This design was run with a modified .lib file in place of the original IHP SG13G2 PDK's. Gate delays, capacitances and power were changed (see the excerpt below), so these are not the results of the original IHP SG13G2. The PDK's .lef, .gds and wire RC files are unchanged.

File: src/rtl/capture_ctrl.sv
// Capture sequencer: decodes bus commands, runs the ARMED/POST/DONE capture
// state machine and streams prescaled probe samples into the capture memory.
module capture_ctrl #(
  parameter int WIDTH = 8,
  parameter int AW    = 8,
  parameter int POST  = 192
) (
  input  logic             in_clk,
  input  logic             in_rst_n,
  input  logic             in_we,
  input  logic             in_we_cr,
  input  logic             in_reset,
  input  logic             in_idle,
  input  logic             in_unidle,
  input  logic [7:0]       in_wdata,
  input  logic [WIDTH-1:0] in_probe,
  output logic             out_mem_we,
  output logic [AW-1:0]    out_mem_addr,
  output logic [WIDTH-1:0] out_mem_data,
  output logic [AW-1:0]    out_trig_addr,
  output logic [1:0]       out_state,
  output logic             out_done
);

  typedef enum logic [1:0] {
    ST_IDLE  = 2'd0,
    ST_ARMED = 2'd1,
    ST_POST  = 2'd2,
    ST_DONE  = 2'd3
  } state_t;

  localparam int            AWP       = AW + 1;
  localparam logic [AW:0]   POST_LAST = AWP'(POST);

  state_t           state_r;
  logic             done_r;
  logic [7:0]       cr_r;
  logic [AW-1:0]    wptr_r;
  logic [AW-1:0]    trig_addr_r;
  logic [AW:0]      post_cnt_r;
  logic [6:0]       presc_r;
  logic             prev_valid_r;
  logic             prev_bit_r;

  logic             cmd_reset_s;
  logic             cmd_idle_s;
  logic             cmd_unidle_s;
  logic             cmd_cr_s;
  logic             running_s;
  logic [6:0]       presc_mask_s;
  logic             tick_s;
  logic             cur_bit_s;
  logic             edge_hit_s;
  logic [AW:0]      post_cnt_nx_s;
  logic             unused_rsvd_s;

  // Selects the trigger channel bit; the channel field wraps modulo WIDTH.
  function automatic logic sel_bit(input logic [WIDTH-1:0] v, input logic [2:0] ch);
    int   idx;
    logic b;
    idx = int'(ch) % WIDTH;
    b   = 1'b0;
    for (int i = 0; i < WIDTH; i++) begin
      b = b | (v[i] & (i == idx));
    end
    return b;
  endfunction

  assign cmd_reset_s   = in_we & in_reset;
  assign cmd_idle_s    = in_we & in_idle;
  assign cmd_unidle_s  = in_we & in_unidle;
  assign cmd_cr_s      = in_we & in_we_cr;

  assign running_s     = (state_r == ST_ARMED) || (state_r == ST_POST);
  assign presc_mask_s  = 7'((8'd1 << cr_r[7:5]) - 8'd1);
  assign tick_s        = running_s && (presc_r == presc_mask_s);

  // Edge qualification needs a valid previous tick sample; the first tick after arming only seeds it.
  assign cur_bit_s     = sel_bit(in_probe, cr_r[2:0]);
  assign edge_hit_s    = prev_valid_r &&
                         (cr_r[3] ? (!prev_bit_r && cur_bit_s) : (prev_bit_r && !cur_bit_s));
  assign post_cnt_nx_s = post_cnt_r + AWP'(1);

  assign unused_rsvd_s = cr_r[4];

  assign out_state     = state_r;
  assign out_done      = done_r;
  assign out_trig_addr = trig_addr_r;

  // Command decode, prescaler, trigger detection and capture-memory write generation.
  always_ff @(posedge in_clk or negedge in_rst_n) begin
    if (!in_rst_n) begin
      state_r      <= ST_IDLE;
      done_r       <= 1'b0;
      cr_r         <= 8'h00;
      wptr_r       <= '0;
      trig_addr_r  <= '0;
      post_cnt_r   <= '0;
      presc_r      <= 7'd0;
      prev_valid_r <= 1'b0;
      prev_bit_r   <= 1'b0;
      out_mem_we   <= 1'b0;
      out_mem_addr <= '0;
      out_mem_data <= '0;
    end else begin
      out_mem_we <= 1'b0;
      if (cmd_reset_s) begin
        state_r      <= ST_IDLE;
        done_r       <= 1'b0;
        wptr_r       <= '0;
        trig_addr_r  <= '0;
        post_cnt_r   <= '0;
        prev_valid_r <= 1'b0;
      end else if (cmd_idle_s) begin
        state_r <= ST_IDLE;
        done_r  <= 1'b0;
      end else if (cmd_unidle_s && ((state_r == ST_IDLE) || (state_r == ST_DONE))) begin
        state_r      <= ST_ARMED;
        done_r       <= 1'b0;
        wptr_r       <= '0;
        post_cnt_r   <= '0;
        presc_r      <= 7'd0;
        prev_valid_r <= 1'b0;
      end else if (cmd_cr_s && (state_r == ST_IDLE)) begin
        cr_r <= in_wdata;
      end else if (running_s) begin
        presc_r <= tick_s ? 7'd0 : (presc_r + 7'd1);
        if (tick_s) begin
          out_mem_we   <= 1'b1;
          out_mem_addr <= wptr_r;
          out_mem_data <= in_probe;
          wptr_r       <= wptr_r + AW'(1);
          if (state_r == ST_ARMED) begin
            prev_bit_r   <= cur_bit_s;
            prev_valid_r <= 1'b1;
            if (edge_hit_s) begin
              trig_addr_r <= wptr_r;
              post_cnt_r  <= AWP'(1);
              if (POST_LAST == AWP'(1)) begin
                state_r <= ST_DONE;
                done_r  <= 1'b1;
              end else begin
                state_r <= ST_POST;
              end
            end
          end else begin
            post_cnt_r <= post_cnt_nx_s;
            if (post_cnt_nx_s == POST_LAST) begin
              state_r <= ST_DONE;
              done_r  <= 1'b1;
            end
          end
        end
      end
    end
  end

endmodule

File: config.mk
export PLATFORM = ihp-sg13g2
export DESIGN_NAME = capture_ctrl
export DESIGN_NICKNAME = d
export VERILOG_FILES = /design/src/rtl/capture_ctrl.sv
export SDC_FILE = /design/constraint.sdc
export NUM_CORES = 1
export LEC_CHECK = 0
export ABC_AREA = 1
export BUFFER_PORTS_ARGS = -buffer_cell sg13g2_buf_2
export CORE_UTILIZATION = 45
export DETAILED_ROUTE_END_ITERATION = 8
export GPL_ROUTABILITY_DRIVEN = 0
export LIB_FILES = /design/modified/sg13g2_stdcell_typ_1p20V_25C.lib
export PLACE_DENSITY = 0.67
export SLEW_MARGIN = 0
export SYNTH_ARGS = -nofsm -noshare
export SYNTH_HDL_FRONTEND = slang
export SYNTH_SLANG_ARGS = --single-unit
File: constraint.sdc
create_clock -name in_clk -period 1.48 [get_ports in_clk]
set_clock_uncertainty 0.05 [all_clocks]
set_input_delay 0.074 -clock in_clk [delete_from_list [all_inputs] [get_ports in_clk]]
set_output_delay 0.074 -clock in_clk [all_outputs]
set_load 0.02 [all_outputs]
File: ihp-sg13g2_excerpts/config.mk
# From ihp-sg13g2/config.mk (excerpt)
# A value set with ?= is a default, which the design's own settings replace.
export DONT_USE_CELLS += \
sg13g2_lgcp_1 \
sg13g2_sighold \
sg13g2_slgcp_1 \
sg13g2_dfrbp_2
export MIN_ROUTING_LAYER    ?= Metal2
export MAX_ROUTING_LAYER    ?= Metal5
File: ihp-sg13g2_excerpts/tech.lef
# From ihp-sg13g2/lef/sg13g2_tech.lef (excerpt)
LAYER Metal2
  TYPE ROUTING ;
  DIRECTION VERTICAL ;
  PITCH 0.48 ;
  WIDTH 0.20 ;
END Metal2
LAYER Metal3
  TYPE ROUTING ;
  DIRECTION HORIZONTAL ;
  PITCH 0.42 ;
  WIDTH 0.20 ;
END Metal3
LAYER Metal4
  TYPE ROUTING ;
  DIRECTION VERTICAL ;
  PITCH 0.48 ;
  WIDTH 0.20 ;
END Metal4
LAYER Metal5
  TYPE ROUTING ;
  DIRECTION HORIZONTAL ;
  PITCH 0.42 ;
  WIDTH 0.20 ;
END Metal5
# From ihp-sg13g2/lef/sg13g2_stdcell.lef (excerpt)
SITE CoreSite
  CLASS CORE ;
  SIZE 0.48 BY 3.78 ;
END CoreSite
File: ihp-sg13g2_excerpts/setRC.tcl
# From ihp-sg13g2/setRC.tcl (excerpt)
# Resistance in kohm and capacitance in pF, per um of wire. Final timing uses extracted values instead.
set_layer_rc -layer Metal2 -resistance 2.53519E-03 -capacitance 1.69121E-04
set_layer_rc -layer Metal3 -resistance 1.54329E-03 -capacitance 1.82832E-04
set_layer_rc -layer Metal4 -resistance 6.31424E-04 -capacitance 1.66454E-04
set_layer_rc -layer Metal5 -resistance 6.84051E-04 -capacitance 8.57431E-05
set_wire_rc -signal -resistance 2.07259E-03 -capacitance 1.73072E-04
set_wire_rc -clock -resistance 2.48603E-03 -capacitance 1.44812E-04
File: ihp-sg13g2_excerpts/modified/cells.lib
/* modified .lib: these are not the original PDK's values */
/* An excerpt, not the whole library; the values are the modified ones that the flow read. It holds,
   for a selection of cell families, the type with the most total area after synthesis (run 1). It
   also covers part of the worst setup path after synthesis (run 1). Delay tables are given for some
   arcs of that path, cut to the rows and columns near its slews and loads. Where several tables fit
   an arc's edges, the slowest sets its delay; tables that set no delay on this path are left out.
   Further tables are examples, with their first few index points only. Everything else is left out.
   */
/* /design/modified/sg13g2_stdcell_typ_1p20V_25C.lib (modified) */
library (sg13g2_stdcell_typ_1p20V_25C) {
  delay_model : table_lookup;
  capacitive_load_unit (1,pf);
  leakage_power_unit : "1pW";
  time_unit : "1ns";
  voltage_unit : "1V";
  nom_voltage : 1.2;
  power_lut_template (POWER_7x7ds1) {
    variable_1 : input_transition_time;
    variable_2 : total_output_net_capacitance;
  }
  lu_table_template (TIMING_DELAY_7x7ds1) {
    variable_1 : input_net_transition;
    variable_2 : total_output_net_capacitance;
  }
  power_lut_template (passive_POWER_7x1ds1) {
    variable_1 : input_transition_time;
  }
  cell (sg13g2_a21oi_1) {
    area : 9.072;
    cell_leakage_power : 105.319;
    pin (Y) {
      direction : "output";
      function : "!((A1*A2)+B1)";
      timing () {
        related_pin : "B1";
        timing_sense : negative_unate;
        timing_type : combinational;
        when : "(A1 * !A2)";
        cell_rise (TIMING_DELAY_7x7ds1) {
          index_1 ("0.0186, 0.0966, 0.174");
          index_2 ("0.001, 0.0234, 0.039");
          values ( \
            "0.0371715, 0.149421, 0.225506", \
            "0.0600383, 0.17902, 0.255314", \
            "0.0739728, 0.207247, 0.284337" \
          );
        }
      }
    }
    pin (A1) {
      direction : "input";
      capacitance : 0.00274267;
    }
    pin (A2) {
      direction : "input";
      capacitance : 0.00277504;
    }
    pin (B1) {
      direction : "input";
      capacitance : 0.00261924;
    }
  }
  cell (sg13g2_and2_1) {
    area : 9.072;
    cell_leakage_power : 122.473;
    pin (X) {
      direction : "output";
      function : "(A*B)";
      timing () {
        related_pin : "A";
        timing_sense : positive_unate;
        timing_type : combinational;
        cell_rise (TIMING_DELAY_7x7ds1) {
          index_1 ("0.0186, 0.0966");
          index_2 ("0.001, 0.0234");
          values ( \
            "0.0974573, 0.198571", \
            "0.144776, 0.24732" \
          );
        }
      }
    }
    pin (A) {
      direction : "input";
      capacitance : 0.00205947;
    }
    pin (B) {
      direction : "input";
      capacitance : 0.00205426;
    }
  }
  cell (sg13g2_buf_8) {
    area : 23.5872;
    cell_leakage_power : 422.541;
    pin (X) {
      direction : "output";
      function : "A";
      timing () {
        related_pin : "A";
        timing_sense : positive_unate;
        timing_type : combinational;
        cell_rise (TIMING_DELAY_7x7ds1) {
          index_1 ("0.0186, 0.0966, 0.174");
          index_2 ("0.001, 0.1872");
          values ( \
            "0.0826882, 0.190492", \
            "0.138644, 0.248189", \
            "0.175048, 0.287499" \
          );
        }
      }
    }
    pin (A) {
      direction : "input";
      capacitance : 0.00788052;
    }
  }
  cell (sg13g2_dfrbpq_1) {
    area : 48.9888;
    cell_leakage_power : 459.464;
    pin (Q) {
      direction : "output";
      function : "IQ";
      timing () {
        related_pin : "CLK";
        timing_sense : non_unate;
        timing_type : rising_edge;
        cell_rise (TIMING_DELAY_7x7ds1) {
          index_1 ("0.0186, 0.0966");
          index_2 ("0.0234, 0.039, 0.0648");
          values ( \
            "0.310178, 0.370821, 0.471439", \
            "0.363583, 0.424388, 0.524504" \
          );
        }
      }
    }
    pin (CLK) {
      direction : "input";
      capacitance : 0.00274198;
      internal_power () {
        rise_power (passive_POWER_7x1ds1) {
          index_1 ("0.0186, 0.0966, 0.174");
          values ( \
            "0.0082851, 0.00799537, 0.00801517" \
          );
        }
      }
    }
    pin (D) {
      direction : "input";
      capacitance : 0.00140542;
    }
    pin (RESET_B) {
      direction : "input";
      capacitance : 0.00503579;
    }
    ff (IQ,IQN) {
      clear : "RESET_B'";
      clocked_on : "CLK";
      next_state : "D";
    }
  }
  cell (sg13g2_inv_1) {
    area : 5.4432;
    cell_leakage_power : 80.6441;
    pin (Y) {
      direction : "output";
      function : "!(A)";
      timing () {
        related_pin : "A";
        timing_sense : negative_unate;
        timing_type : combinational;
        cell_rise (TIMING_DELAY_7x7ds1) {
          index_1 ("0.0186, 0.0966");
          index_2 ("0.001, 0.0234, 0.039");
          values ( \
            "0.0298188, 0.123101, 0.185799", \
            "0.0577584, 0.1847, 0.249896" \
          );
        }
      }
    }
    pin (A) {
      direction : "input";
      capacitance : 0.00220794;
    }
  }
  cell (sg13g2_nand2_1) {
    area : 7.2576;
    cell_leakage_power : 77.9958;
    pin (Y) {
      direction : "output";
      function : "!(A*B)";
      internal_power () {
        related_pin : "B";
        rise_power (POWER_7x7ds1) {
          index_1 ("0.0186, 0.0966, 0.174");
          index_2 ("0.001, 0.0234, 0.039");
          values ( \
            "0.00209078, 0.00224892, 0.00222247", \
            "0.00192727, 0.00210301, 0.00210858", \
            "0.00205197, 0.00203692, 0.00207669" \
          );
        }
      }
    }
    pin (A) {
      direction : "input";
      capacitance : 0.00204901;
    }
    pin (B) {
      direction : "input";
      capacitance : 0.00211447;
    }
  }
  cell (sg13g2_nand2_2) {
    area : 10.8864;
    pin (Y) {
      direction : "output";
      function : "!(A*B)";
      timing () {
        related_pin : "A";
        timing_sense : negative_unate;
        timing_type : combinational;
        cell_fall (TIMING_DELAY_7x7ds1) {
          index_1 ("0.0186, 0.0966, 0.174");
          index_2 ("0.001, 0.0468, 0.078");
          values ( \
            "0.0280366, 0.129772, 0.196935", \
            "0.0491508, 0.171584, 0.239563", \
            "0.061064, 0.207901, 0.280051" \
          );
        }
      }
    }
    pin (A) {
      direction : "input";
      capacitance : 0.00397005;
    }
    pin (B) {
      direction : "input";
      capacitance : 0.00405632;
    }
  }
  cell (sg13g2_nor2_1) {
    area : 7.2576;
    cell_leakage_power : 53.071;
    pin (Y) {
      direction : "output";
      function : "!(A+B)";
      timing () {
        related_pin : "B";
        timing_sense : negative_unate;
        timing_type : combinational;
        cell_fall (TIMING_DELAY_7x7ds1) {
          index_1 ("0.0186, 0.0966");
          index_2 ("0.001, 0.0234");
          values ( \
            "0.0190867, 0.0641543", \
            "0.037581, 0.104209" \
          );
        }
      }
      internal_power () {
        related_pin : "B";
        rise_power (POWER_7x7ds1) {
          index_1 ("0.0186, 0.0966");
          index_2 ("0.001, 0.0234, 0.039");
          values ( \
            "0.00266232, 0.00316028, 0.00316326", \
            "0.00256289, 0.00285839, 0.00290072" \
          );
        }
      }
    }
    pin (A) {
      direction : "input";
      capacitance : 0.00255417;
    }
    pin (B) {
      direction : "input";
      capacitance : 0.00245201;
    }
  }
  cell (sg13g2_o21ai_1) {
    area : 9.072;
    cell_leakage_power : 124.107;
    pin (Y) {
      direction : "output";
      function : "!((A1+A2)*B1)";
      timing () {
        related_pin : "B1";
        timing_sense : negative_unate;
        timing_type : combinational;
        when : "(!A1 * A2)";
        cell_rise (TIMING_DELAY_7x7ds1) {
          index_1 ("0.0186, 0.0966");
          index_2 ("0.001, 0.0234");
          values ( \
            "0.0309293, 0.122558", \
            "0.0589906, 0.173762" \
          );
        }
      }
    }
    pin (A1) {
      direction : "input";
      capacitance : 0.00252866;
    }
    pin (A2) {
      direction : "input";
      capacitance : 0.00250545;
    }
    pin (B1) {
      direction : "input";
      capacitance : 0.00240722;
    }
  }
  cell (sg13g2_or2_2) {
    area : 10.8864;
    cell_leakage_power : 102.553;
    pin (X) {
      direction : "output";
      function : "(A+B)";
      timing () {
        related_pin : "A";
        timing_sense : positive_unate;
        timing_type : combinational;
        cell_rise (TIMING_DELAY_7x7ds1) {
          index_1 ("0.174, 0.3294");
          index_2 ("0.001, 0.0468");
          values ( \
            "0.110567, 0.170929", \
            "0.14412, 0.207799" \
          );
        }
      }
    }
    pin (A) {
      direction : "input";
      capacitance : 0.00218592;
    }
    pin (B) {
      direction : "input";
      capacitance : 0.00203243;
    }
  }
  cell (sg13g2_xnor2_1) {
    area : 14.5152;
    cell_leakage_power : 142.18;
    pin (Y) {
      direction : "output";
      function : "!(A^B)";
      timing () {
        related_pin : "A";
        timing_sense : non_unate;
        timing_type : combinational;
        cell_rise (TIMING_DELAY_7x7ds1) {
          index_1 ("0.0186, 0.0966, 0.174");
          index_2 ("0.001, 0.0234, 0.039");
          values ( \
            "0.0718029, 0.246068, 0.364778", \
            "0.108158, 0.28853, 0.40772", \
            "0.130742, 0.325204, 0.445425" \
          );
        }
      }
    }
    pin (A) {
      direction : "input";
      capacitance : 0.00444121;
    }
    pin (B) {
      direction : "input";
      capacitance : 0.00401976;
    }
  }
}
(results with the modified .lib)
; Use of the excerpt's cells after synthesis (run 1)
[synth_cell_usage]
columns = cell_type, count, total_area_um2
row1 = dfrbpq_1, 61, 2988.3
row2 = nand2_1, 74, 537.1
row3 = nor2_1, 60, 435.5
row4 = a21oi_1, 28, 254.0
row5 = o21ai_1, 28, 254.0
row6 = inv_1, 42, 228.6
row7 = nand2_2, 7, 76.2
row8 = buf_8, 2, 47.2
row9 = xnor2_1, 2, 29.0
row10 = or2_2, 1, 10.9
row11 = and2_1, 1, 9.1
row12 = types not in the excerpt (17), 74, 740.2
row13 = total, 380, 5610.1

; Worst setup path after synthesis (run 1), arc by arc
; Ideal clock, no wire load.
[synth_launch]
path_type = flip-flop to flip-flop
launch_clk_at_ns = 0.0000
[synth_path_arcs]
columns = cell_type, arc, edge_in_out, input_slew_ns, fanout, load_cap_pF, arc_delay_ns, t_out_ns
row1 = dfrbpq_1, CLK->Q, rise->rise, 0.0000, 5, 0.0290, 0.3192, 0.3192
row2 = or2_2, A->X, rise->rise, 0.1758, 3, 0.0116, 0.1250, 0.4441
row3 = nand2_2, A->Y, rise->fall, 0.0352, 2, 0.0046, 0.0408, 0.4849
row4 = a21oi_1, B1->Y, fall->rise, 0.0311, 1, 0.0022, 0.0469, 0.5319
row5 = nand3_1, C->Y, rise->fall, 0.0405, 1, 0.0049, 0.0892, 0.6210
row6 = nor2_2, A->Y, fall->rise, 0.0680, 4, 0.0116, 0.0765, 0.6975
row7 = nor2_1, B->Y, rise->fall, 0.0608, 2, 0.0070, 0.0442, 0.7418
row8 = nor2_2, B->Y, fall->rise, 0.0330, 8, 0.0274, 0.1022, 0.8439
row9 = buf_8, A->X, rise->rise, 0.1133, 10, 0.0251, 0.1608, 1.0047
row10 = nand3_1, A->Y, rise->fall, 0.0448, 1, 0.0023, 0.0615, 1.0662
row11 = o21ai_1, B1->Y, fall->rise, 0.0498, 1, 0.0014, 0.0439, 1.1101
[synth_path_end]
t_arrival_ns = 1.1101
required_ns = 1.2480
setup_slack_ns = 0.1379

(results with the modified .lib)
==> results.sh, run 1 <==
export IMPL_result_of_the_run="complete, but fails checks"
export IMPL_failing_checks="max-fanout violations, negative setup slack"
export IMPL_synth_compound_gate_area_share=0.09702
export IMPL_dr_wl_metal4_um=220
export IMPL_grtUsagemetal2=0.1849
export IMPL_critPathTopFamily="simple AND/OR/NAND/NOR gates"
export IMPL_crit_path_frequent_cell="buf_16"
export IMPL_global_route_peak_usage_layer="Metal2"
export IMPL_synth_top_cell_by_area="dfrbpq_1"
export IMPL_final_setup_viol_count=4
export IMPL_period_minus_slack_ns=1.496
export IMPL_yosys_cell_types_count=28
export IMPL_vdd_ir_drop_max_v=0.005638
export IMPL_nNetsFinal=525
export IMPL_cts_max_path_buffers=2
export IMPL_critPathArrivalTime_ns=1.76
export IMPL_yosysTopAreaCellShare=0.5327
export IMPL_clk_insertion_delay_late_ns=0.50
export IMPL_vias_per_cell=5.539
export IMPL_achievable_frequency_ghz=0.6686
export IMPL_finalHoldViolations=0
export IMPL_path_class="flip-flop to flip-flop"
export IMPL_avgSynthCellArea_um2=14.76
export IMPL_grt_metal4_usage=0
export IMPL_max_slew_worst_pin_slew_ns=0.3416
export IMPL_grt_setup_unrepaired="yes"
export IMPL_synthMostInstantiatedCell="nand2_1"
export IMPL_dr_first_iter_drc_count=126
export IMPL_die_height_um=146.7
export IMPL_rows=29
export IMPL_slew_margin_rel=0.8638
export IMPL_diodes=0
export IMPL_drt_pass1_iter_count=4
export IMPL_post_synth_xor_area_fraction=0.01035
export IMPL_reported_max_cap_violation_count=0
export IMPL_synth_area_mux_share=0
export IMPL_worstSetupEndpointType="flip-flop"
export IMPL_root_buffer="buf_4"
export IMPL_syn2layout_area_growth_pct=30.30
export IMPL_grt_util_metal3=0.1050
export IMPL_total_clock_sinks=61
export IMPL_gr_total_overflow=0
export IMPL_largest_net_degree_at_the_start_of_global_routing=17
export IMPL_hpwl_um=7657
export IMPL_setup_ws_ns=-0.01570
export IMPL_layout_drive_gt1_share=0.2724
export IMPL_numPlacedInstances=453
export IMPL_htree_levels=4
export IMPL_tapcell_inserted=0
export IMPL_hold_path_class="input port to flip-flop"
export IMPL_fillCellCount=663
export IMPL_synth_cells=380
export IMPL_path_clk_slew_ns=0.05
export IMPL_powerDensity_nw_per_um2=632.7
export IMPL_maxSlewViolCount=0
export IMPL_detailroute_wirelength_metal3_um=4414
export IMPL_fp_dieW_um=146.7
export IMPL_crit_buf_inv=3
export IMPL_synth_ff_latch_count=61
export IMPL_synth_comb_area_leader="simple AND/OR/NAND/NOR gates"
export IMPL_postLayoutCellArea_um2=7310
export IMPL_synth_seq_area_share=0.5327
export IMPL_post_synth_and_or_nand_nor_area_fraction=0.2959
export IMPL_post_drt_wl_per_cell_um=20.97
export IMPL_leakage_nw=364.9
export IMPL_detailed_place_area_um2=6345
export IMPL_slowest_delay_ns=0.29
export IMPL_io_buffers=49
export IMPL_finish_cell_count_without_fillers=503
export IMPL_area_of_the_core_region_um2=12210
export IMPL_postSynthNetCount=403
export IMPL_dieArea_um2=21510
export IMPL_synth_common_cells="nand2_1 (74), dfrbpq_1 (61), nor2_1 (60)"
export IMPL_yosys_warnings=1
export IMPL_detail_route_drc_violations=0
export IMPL_antenna_found_initial=0
export IMPL_ys_flop_type="dfrbpq_1"
export IMPL_mappedNetlistArea_um2=5610
export IMPL_synthTopCellsByArea="dfrbpq_1 (53%), nand2_1 (9.6%), nor2_1 (7.8%)"
export IMPL_groute_usage_overall=0.07008
export IMPL_crit_path_start_kind="flip-flop"
export IMPL_pins_over_their_fanout_limit=1
export IMPL_cts_tree="built"
export IMPL_cp_max_fo=8
export IMPL_crit_required_ns=1.75
export IMPL_worst_path_max_delay_cell="dfrbpq_2"
export IMPL_metal2Wirelength_um=5913
export IMPL_cp_cell_sequence="nor2_1, nand3_1, nor3_1, a21oi_1, nor2_2, nand2_2, buf_8, buf_16, buf_16, o21ai_1"
export IMPL_post_route_period_util=1.011
export IMPL_grt_pass1_vias=2861
export IMPL_detail_route_antenna_nets=0
export IMPL_start_util=0.4596
export IMPL_tritoncts_num_buffers=17
export IMPL_routed_via_count=2786
export IMPL_first_pass_grt_wire_length_um=17260
export IMPL_wirelength_um=10550
export IMPL_top_level_ports=51
export IMPL_place_worst_setup_slack_ns=-0.1564
tightest hold or removal path: stages:
cell,delay [ns]
dlygate4sd3_1,0.53
buf_2,0.12
nand2_1,0.04
o21ai_1,0.04
kinds of logic (layout without fill, tap and decap cells):
| kind of cell | count (synthesis) | in the layout |
|---|---|---|
| simple gates | 202 | 202 |
| flops | 61 | 61 |
| compound gates | 59 | 59 |
| buf+inv | 54 | 177 |
| xor+xnor | 4 | 4 |
per-layer routing:
metal   share of wire  vias up
Metal5              0        -
Metal4          0.021        0
Metal3           0.42       53
Metal2           0.56     1223
Metal1              -     1510
power breakdown:
part           switching [mW]  internal (mW)  total (mW)
logic                   0.689          0.566        1.25
registers               0.171           2.11        2.28
clock network           0.450          0.640        1.09
total                    1.31           3.31        4.63
metrics by stage:
step / total power, mW / TNS, ns / hold WS [ns] / utilization
after global routing: 4.933 / -4.203 / 0.2882 / 0.5988
final: 4.625 / -0.02931 / 0.3043 / 0.5988
after floorplan: 3.019 / 0 / 0.1376 / -
after global placement: 3.409 / 0 / 0.2389 / 0.5192
after CTS: 4.590 / -0.002210 / 0.2915 / 0.5877
after detailed placement: 3.445 / -0.5534 / 0.2438 / 0.5198
timing repair:
action,in CTS,in global routing
cloned,0,0
endpoints found under the setup margin,13,46
gates resized for setup,8,26
hold endpoints to repair,30,0
pin swaps,0,14
hold buffers,21,0
setup buffers,4,7
placed cells by master (no fill, tap or decap), types with 8 or more instances in the layout:
master	n
o21ai_1	28
nand3_1	20
buf_1	19
a21oi_1	28
dfrbpq_2	8
nand2_2	11
buf_2	61
nor2_2	10
dfrbpq_1	53
buf_8	24
nor2_1	56
nand2_1	70
inv_2	10
nor3_1	14
inv_1	37
dlygate4sd3_1	21
sequential cells by signal (all words and copies together), names as in the netlist:
signal and flops:
out_done 1, wptr_r 8, out_trig_addr 8, out_mem_addr 8
out_mem_we 1, prev_valid_r 1, out_state 2, presc_r 7
out_mem_data 8, prev_bit_r 1, post_cnt_r 9, cr_r 7
final cells by class:
type / count / area [um2] / area share
clock buffer: 20 / 419.1 / 0.05733
inverter: 49 / 295.7 / 0.04046
timing repair buffer: 108 / 1286 / 0.1760
multi-input combinational: 265 / 2306 / 0.3155
sequential: 61 / 3003 / 0.4108
path summary, 6_finish.rpt:
check | slack (ns) | cells past startpoint | to | start
max | -0.02 | 10 | out_mem_addr[6] | presc_r[5]
max reg2reg | -0.02 | 10 | out_mem_addr[6] | presc_r[5]
min | 0.30 | 4 | cr_r[6] | in_wdata[6]
min reg2reg | 0.32 | 2 | out_trig_addr[4] | out_trig_addr[4]
max in group asynchronous | 0.38 | 4 | out_trig_addr[3] | in_rst_n
min in group asynchronous | 0.49 | 2 | out_state[1] | in_rst_n
(Power assumes the default switching activity.)
==> inputs of run 2 (changes only) <==
- CORE_UTILIZATION: 45 -> 50
- PLACE_DENSITY: 0.67 -> 0.73
- clock period: 1.48 -> 1.85 ns (I/O delays scaled with it)
(results with the modified .lib)
==> results.sh, run 2 (same netlist as run 1, synthesis figures left out) <==
export IMPL_finish_cell_count_without_fillers=492
export IMPL_rows=27
export IMPL_setup_tns_ns=0
export IMPL_largest_net_degree_at_the_start_of_global_routing=17
export IMPL_gr_total_overflow=0
export IMPL_tapcell_inserted=0
export IMPL_slew_margin_rel=0.8782
export IMPL_root_buffer="buf_4"
export IMPL_r2r_start="cr_r[1]"
export IMPL_period_minus_slack_ns=1.692
export IMPL_detail_route_drc_violations=0
export IMPL_path_clk_slew_ns=0.05
export IMPL_worstSetupEndpointType="flip-flop"
export IMPL_post_drt_wl_per_cell_um=19.45
export IMPL_area_of_the_core_region_um2=10780
export IMPL_register_area_um2=2988
export IMPL_crit_required_ns=2.11
export IMPL_dr_first_iter_drc_count=137
export IMPL_powerDensity_nw_per_um2=510.7
export IMPL_postLayoutCellArea_um2=6958
export IMPL_grt_setup_unrepaired="no"
export IMPL_setup_ws_ns=0.1578
export IMPL_place_worst_setup_slack_ns=0.2809
export IMPL_drt_pass1_iter_count=4
export IMPL_result_of_the_run="complete, but fails checks"
export IMPL_reported_max_cap_violation_count=0
export IMPL_htree_levels=4
export IMPL_hpwl_um=7350
export IMPL_numPlacedInstances=450
export IMPL_largest_register="post_cnt_r"
export IMPL_mostFrequentLayoutCells="nand2_1 (74), dfrbpq_1 (61), nor2_1 (60)"
export IMPL_timing_hold_worst_endpoint="cr_r[6]"
export IMPL_post_route_period_util=0.9147
export IMPL_pins_over_their_fanout_limit=1
export IMPL_rr_worst_depth=11
export IMPL_maxSlewViolCount=0
export IMPL_groute_usage_overall=0.07200
export IMPL_top_level_ports=51
export IMPL_fp_dieW_um=140.9
export IMPL_hold_path_class="input port to flip-flop"
export IMPL_io_buffers=49
export IMPL_vdd_ir_drop_max_v=0.004115
export IMPL_critPathArrivalTime_ns=1.95
export IMPL_cts_tree="built"
export IMPL_leakage_nw=286.6
export IMPL_failing_checks="max-fanout violations"
export IMPL_wirelength_um=9569
export IMPL_detailed_place_area_um2=6180
export IMPL_min_path_cells=4
export IMPL_dieArea_um2=19860
export IMPL_nNetsFinal=514
export IMPL_cp_max_fo=6
export IMPL_report_power_total_mw=3.554
export IMPL_start_util=0.5205
export IMPL_total_clock_sinks=61
export IMPL_area_of_the_multi_input_gates_um2=2263
export IMPL_clk_insertion_delay_late_ns=0.51
export IMPL_setup_reg_to_reg_worst_slack_ns=0.28
export IMPL_largest_register_ffs=9
export IMPL_vias_per_cell=5.421
export IMPL_die_height_um=140.9
export IMPL_grt_pass1_vias=2781
export IMPL_detail_route_antenna_nets=0
export IMPL_syn2layout_area_growth_pct=24.03
export IMPL_whs_ns=0.3176
export IMPL_crit_start="in_we"
export IMPL_crit_reg2reg_capture="post_cnt_r[1]"
export IMPL_tritoncts_num_buffers=17
export IMPL_fillCellCount=552
export IMPL_crit_path_start_kind="input port"
export IMPL_path_class="input port to flip-flop"
export IMPL_antenna_found_initial=0
export IMPL_routed_via_count=2667
export IMPL_diodes=0
export IMPL_layout_drive_gt1_share=0.2033
export IMPL_first_pass_grt_wire_length_um=16260
export IMPL_final_util=0.6456
export IMPL_final_setup_viol_count=0
export IMPL_postCtsSetupRepairBufs=0
export IMPL_achievable_frequency_ghz=0.5909
export IMPL_most_frequent_standard_cell_in_the_layout_excluding_fill_and_tap_cells="nand2_1"
export IMPL_finalHoldViolations=0
export IMPL_hold_start="in_wdata[6]"
export IMPL_cts_max_path_buffers=2
export IMPL_max_slew_worst_pin_slew_ns=0.3055
[run 2: cell count changes in the layout (fill, tap and decap cells not counted), sizes merged]
cell / before / now
buf: 107 / 95
dlygate4sd3: 21 / 22
[run 2: how the worst max path moves through the flow]
stage	endpoint
3_5_place_dp	post_cnt_r[2]
3_3_place_gp	post_cnt_r[3]
2_1_floorplan	wptr_r[7]
5_1_grt	post_cnt_r[1]
6_report	wptr_r[7]
4_1_cts	wptr_r[7]
[run 2: critical path, stage by stage]
cell	delay, ns
dlygate4sd3_1	0.53
buf_2	0.15
nand2_2	0.05
nor2_1	0.04
dlygate4sd3_1	0.59
nor2_2	0.11
buf_1	0.22
nand3_1	0.10
o21ai_1	0.07
[run 2: power breakdown]
group | internal, mW | switching, mW
Sequential | 1.68 | 0.144
Clock | 0.512 | 0.335
Combinational | 0.385 | 0.501
[run 2: final cells by class]
| class | count | share of cell area |
|---|---|---|
| sequential | 61 | 0.4295 |
| multi-input combinational | 265 | 0.3252 |
| timing repair buffer | 97 | 0.1439 |
| clock buffer | 20 | 0.06023 |
| inverter | 49 | 0.04120 |
[run 2: what timing repair did]
item	CTS	global route
gates resized for setup	0	0
hold buffers	22	0
hold endpoints to repair	31	0
[run 2: layer usage]
layer   vias up  part of all wire  GRT usage  routed length (um)
Metal1     1484                 -          -                   -
Metal4        0            0.0071          0                  68
Metal3       16              0.44     0.1106                4172
Metal5        -                 0          0                   0
Metal2     1167              0.56     0.1861                5328
==> inputs of run 3 (changes only) <==
--- a/config.mk
+++ b/config.mk
@@ -7,10 +7,10 @@
 export LEC_CHECK = 0
 export ABC_AREA = 1
-export BUFFER_PORTS_ARGS = -buffer_cell sg13g2_buf_2
 export CORE_UTILIZATION = 50
 export DETAILED_ROUTE_END_ITERATION = 8
+export DONT_BUFFER_PORTS = 1
 export GPL_ROUTABILITY_DRIVEN = 0
 export LIB_FILES = /design/modified/sg13g2_stdcell_typ_1p20V_25C.lib
-export PLACE_DENSITY = 0.73
+export PLACE_DENSITY = 0.68
 export SLEW_MARGIN = 0
 export SYNTH_ARGS = -nofsm -noshare
==> constraint.sdc (replaced) <==
create_clock -name in_clk -period 1.85 [get_ports in_clk]
set_clock_uncertainty 0.05 [all_clocks]
set_input_delay 0.185 -clock in_clk [delete_from_list [all_inputs] [get_ports in_clk]]
set_output_delay 0.185 -clock in_clk [all_outputs]
set_load 0.02 [all_outputs]
(results with the modified .lib)
==> results.sh, run 3 (same netlist as run 1, synthesis figures left out) <==
export IMPL_tritoncts_num_buffers=17
export IMPL_grt_pass1_vias=2496
export IMPL_setup_worst_path_end="wptr_r[7]"
export IMPL_area_of_the_core_region_um2=10780
export IMPL_reported_max_cap_violation_count=0
export IMPL_htree_levels=4
export IMPL_die_height_um=140.9
export IMPL_vdd_ir_drop_max_v=0.005942
export IMPL_fillCellCount=565
export IMPL_antenna_found_initial=0
export IMPL_top_level_ports=51
export IMPL_finalHoldViolations=0
export IMPL_detail_route_drc_violations=0
export IMPL_final_setup_viol_count=0
export IMPL_post_drt_wl_per_cell_um=21.27
export IMPL_cts_tree="built"
export IMPL_diodes=0
export IMPL_start_util=0.5205
export IMPL_io_buffers=0
export IMPL_vias_per_cell=5.810
export IMPL_setup_reg_to_reg_worst_slack_ns=0.22
export IMPL_cp_max_fo=8
export IMPL_routed_via_count=2510
export IMPL_hold_path_class="input port to flip-flop"
export IMPL_maxSlewViolCount=0
export IMPL_tapcell_inserted=0
export IMPL_crit_path_start_kind="input port"
export IMPL_syn2layout_area_growth_pct=15.33
export IMPL_total_clock_sinks=61
export IMPL_cp_cell_sequence="dlygate4sd3_1, nand2_2, nor2_1, dlygate4sd3_1, nor2_2, buf_2, nand3_1, o21ai_1"
export IMPL_period_minus_slack_ns=1.763
export IMPL_r2r_start="cr_r[5]"
export IMPL_hpwl_um=6722
export IMPL_wirelength_um=9187
export IMPL_most_frequent_standard_cell_in_the_layout_excluding_fill_and_tap_cells="nand2_1"
export IMPL_groute_usage_overall=0.06777
export IMPL_crit_buf_inv=3
export IMPL_gr_total_overflow=0
export IMPL_slew_margin_rel=0.8942
export IMPL_crit_start="in_we"
export IMPL_result_of_the_run="complete, but fails checks"
export IMPL_setup_tns_ns=0
export IMPL_largest_net_degree_at_the_start_of_global_routing=62
export IMPL_layout_drive_gt1_share=0.1181
export IMPL_largest_register_ffs=9
export IMPL_largest_register="post_cnt_r"
export IMPL_fp_dieW_um=140.9
export IMPL_report_power_total_mw=3.468
export IMPL_path_class="input port to flip-flop"
export IMPL_crit_reg2reg_capture="out_mem_addr[4]"
export IMPL_max_slew_worst_pin_slew_ns=0.2653
export IMPL_first_pass_grt_wire_length_um=15160
export IMPL_root_buffer="buf_4"
export IMPL_drt_pass1_iter_count=5
export IMPL_worst_path_max_delay_cell="dlygate4sd3_1"
export IMPL_grt_setup_unrepaired="no"
export IMPL_pins_over_their_fanout_limit=2
export IMPL_leakage_nw=322.2
export IMPL_rr_worst_depth=10
export IMPL_crit_path_frequent_cell="dlygate4sd3_1"
export IMPL_whs_ns=0.3025
export IMPL_dr_first_iter_drc_count=114
export IMPL_crit_required_ns=2.12
export IMPL_failing_checks="max-fanout violations"
export IMPL_rows=27
export IMPL_path_clk_slew_ns=0.05
export IMPL_slowest_delay_ns=0.63
export IMPL_achievable_frequency_ghz=0.5673
export IMPL_mostFrequentLayoutCells="nand2_1 (74), nor2_1 (60), dfrbpq_1 (60)"
export IMPL_critical_path_cell_count=8
export IMPL_critPathArrivalTime_ns=2.03
export IMPL_powerDensity_nw_per_um2=536.0
export IMPL_postCtsSetupRepairBufs=0
export IMPL_post_route_period_util=0.9528
export IMPL_cts_max_path_buffers=2
export IMPL_dieArea_um2=19860
export IMPL_clk_insertion_delay_late_ns=0.50
export IMPL_nNetsFinal=454
export IMPL_detail_route_antenna_nets=0
export IMPL_worstSetupEndpointType="flip-flop"
export IMPL_critPathTopFamily="buffers and inverters"
## run 3: worst reg2reg max path, stage by stage, from the launching register on
cell      delay (ns)
dfrbpq_1        0.33
inv_4           0.07
nor2_1          0.06
nor3_1          0.04
nor2_1          0.05
nand3_1         0.09
nor2_2          0.10
nand2_2         0.13
buf_1           0.21
buf_1           0.19
o21ai_1         0.12
## run 3: report_power, final
group | internal [mW] | switching (mW)
clock | 0.512 | 0.343
combinational | 0.318 | 0.366
sequential | 1.68 | 0.248
total | 2.51 | 0.957
## run 3: worst min-delay path by stage
stage,slack (ns),from,end,cells after the start
after floorplan,0.25,in_probe[1],out_mem_data[1],2
after global placement,0.25,in_probe[5],out_mem_data[5],2
after global routing,0.26,in_wdata[5],cr_r[5],3
after detailed placement,0.25,in_probe[5],out_mem_data[5],2
final,0.30,in_wdata[1],cr_r[1],3
after CTS,-0.20,in_rst_n,post_cnt_r[4],0
## run 3: area by class of cell
| class | instances | area (um2) | share of cell area |
|---|---|---|---|
| multi-input combinational | 265 | 2263 | 0.3497 |
| inverter | 49 | 286.7 | 0.04431 |
| clock buffer | 20 | 419.1 | 0.06478 |
| timing repair buffer | 37 | 511.7 | 0.07908 |
| sequential | 61 | 2990 | 0.4621 |
## run 3: per-stage QoR
stage          std cells  worst slack (ns)    util  area, um2
3_5_place_dp         389            0.2490  0.5234       5641
2_1_floorplan        380            0.5079       -       5610
3_3_place_gp         389            0.2640  0.5234       5641
5_1_grt              432           0.02634  0.6003       6470
6_report             432           0.08726  0.6003       6470
4_1_cts              430           0.02633  0.5941       6403
## run 3: what timing repair did
action	4_1_cts	5_1_grt
resized for setup	0	3
endpoints found under the hold margin	91	61
setup endpoints to repair	0	4
hold buffers	21	2
## run 3: per-layer routing
layer	wire length, um	GRT usage	share of wire	vias up
Metal1	-	-	-	1371
Metal2	4920	0.1733	0.54	1092
Metal3	4087	0.1056	0.44	47
Metal4	178	0	0.019	0
Metal5	0	0	0	-
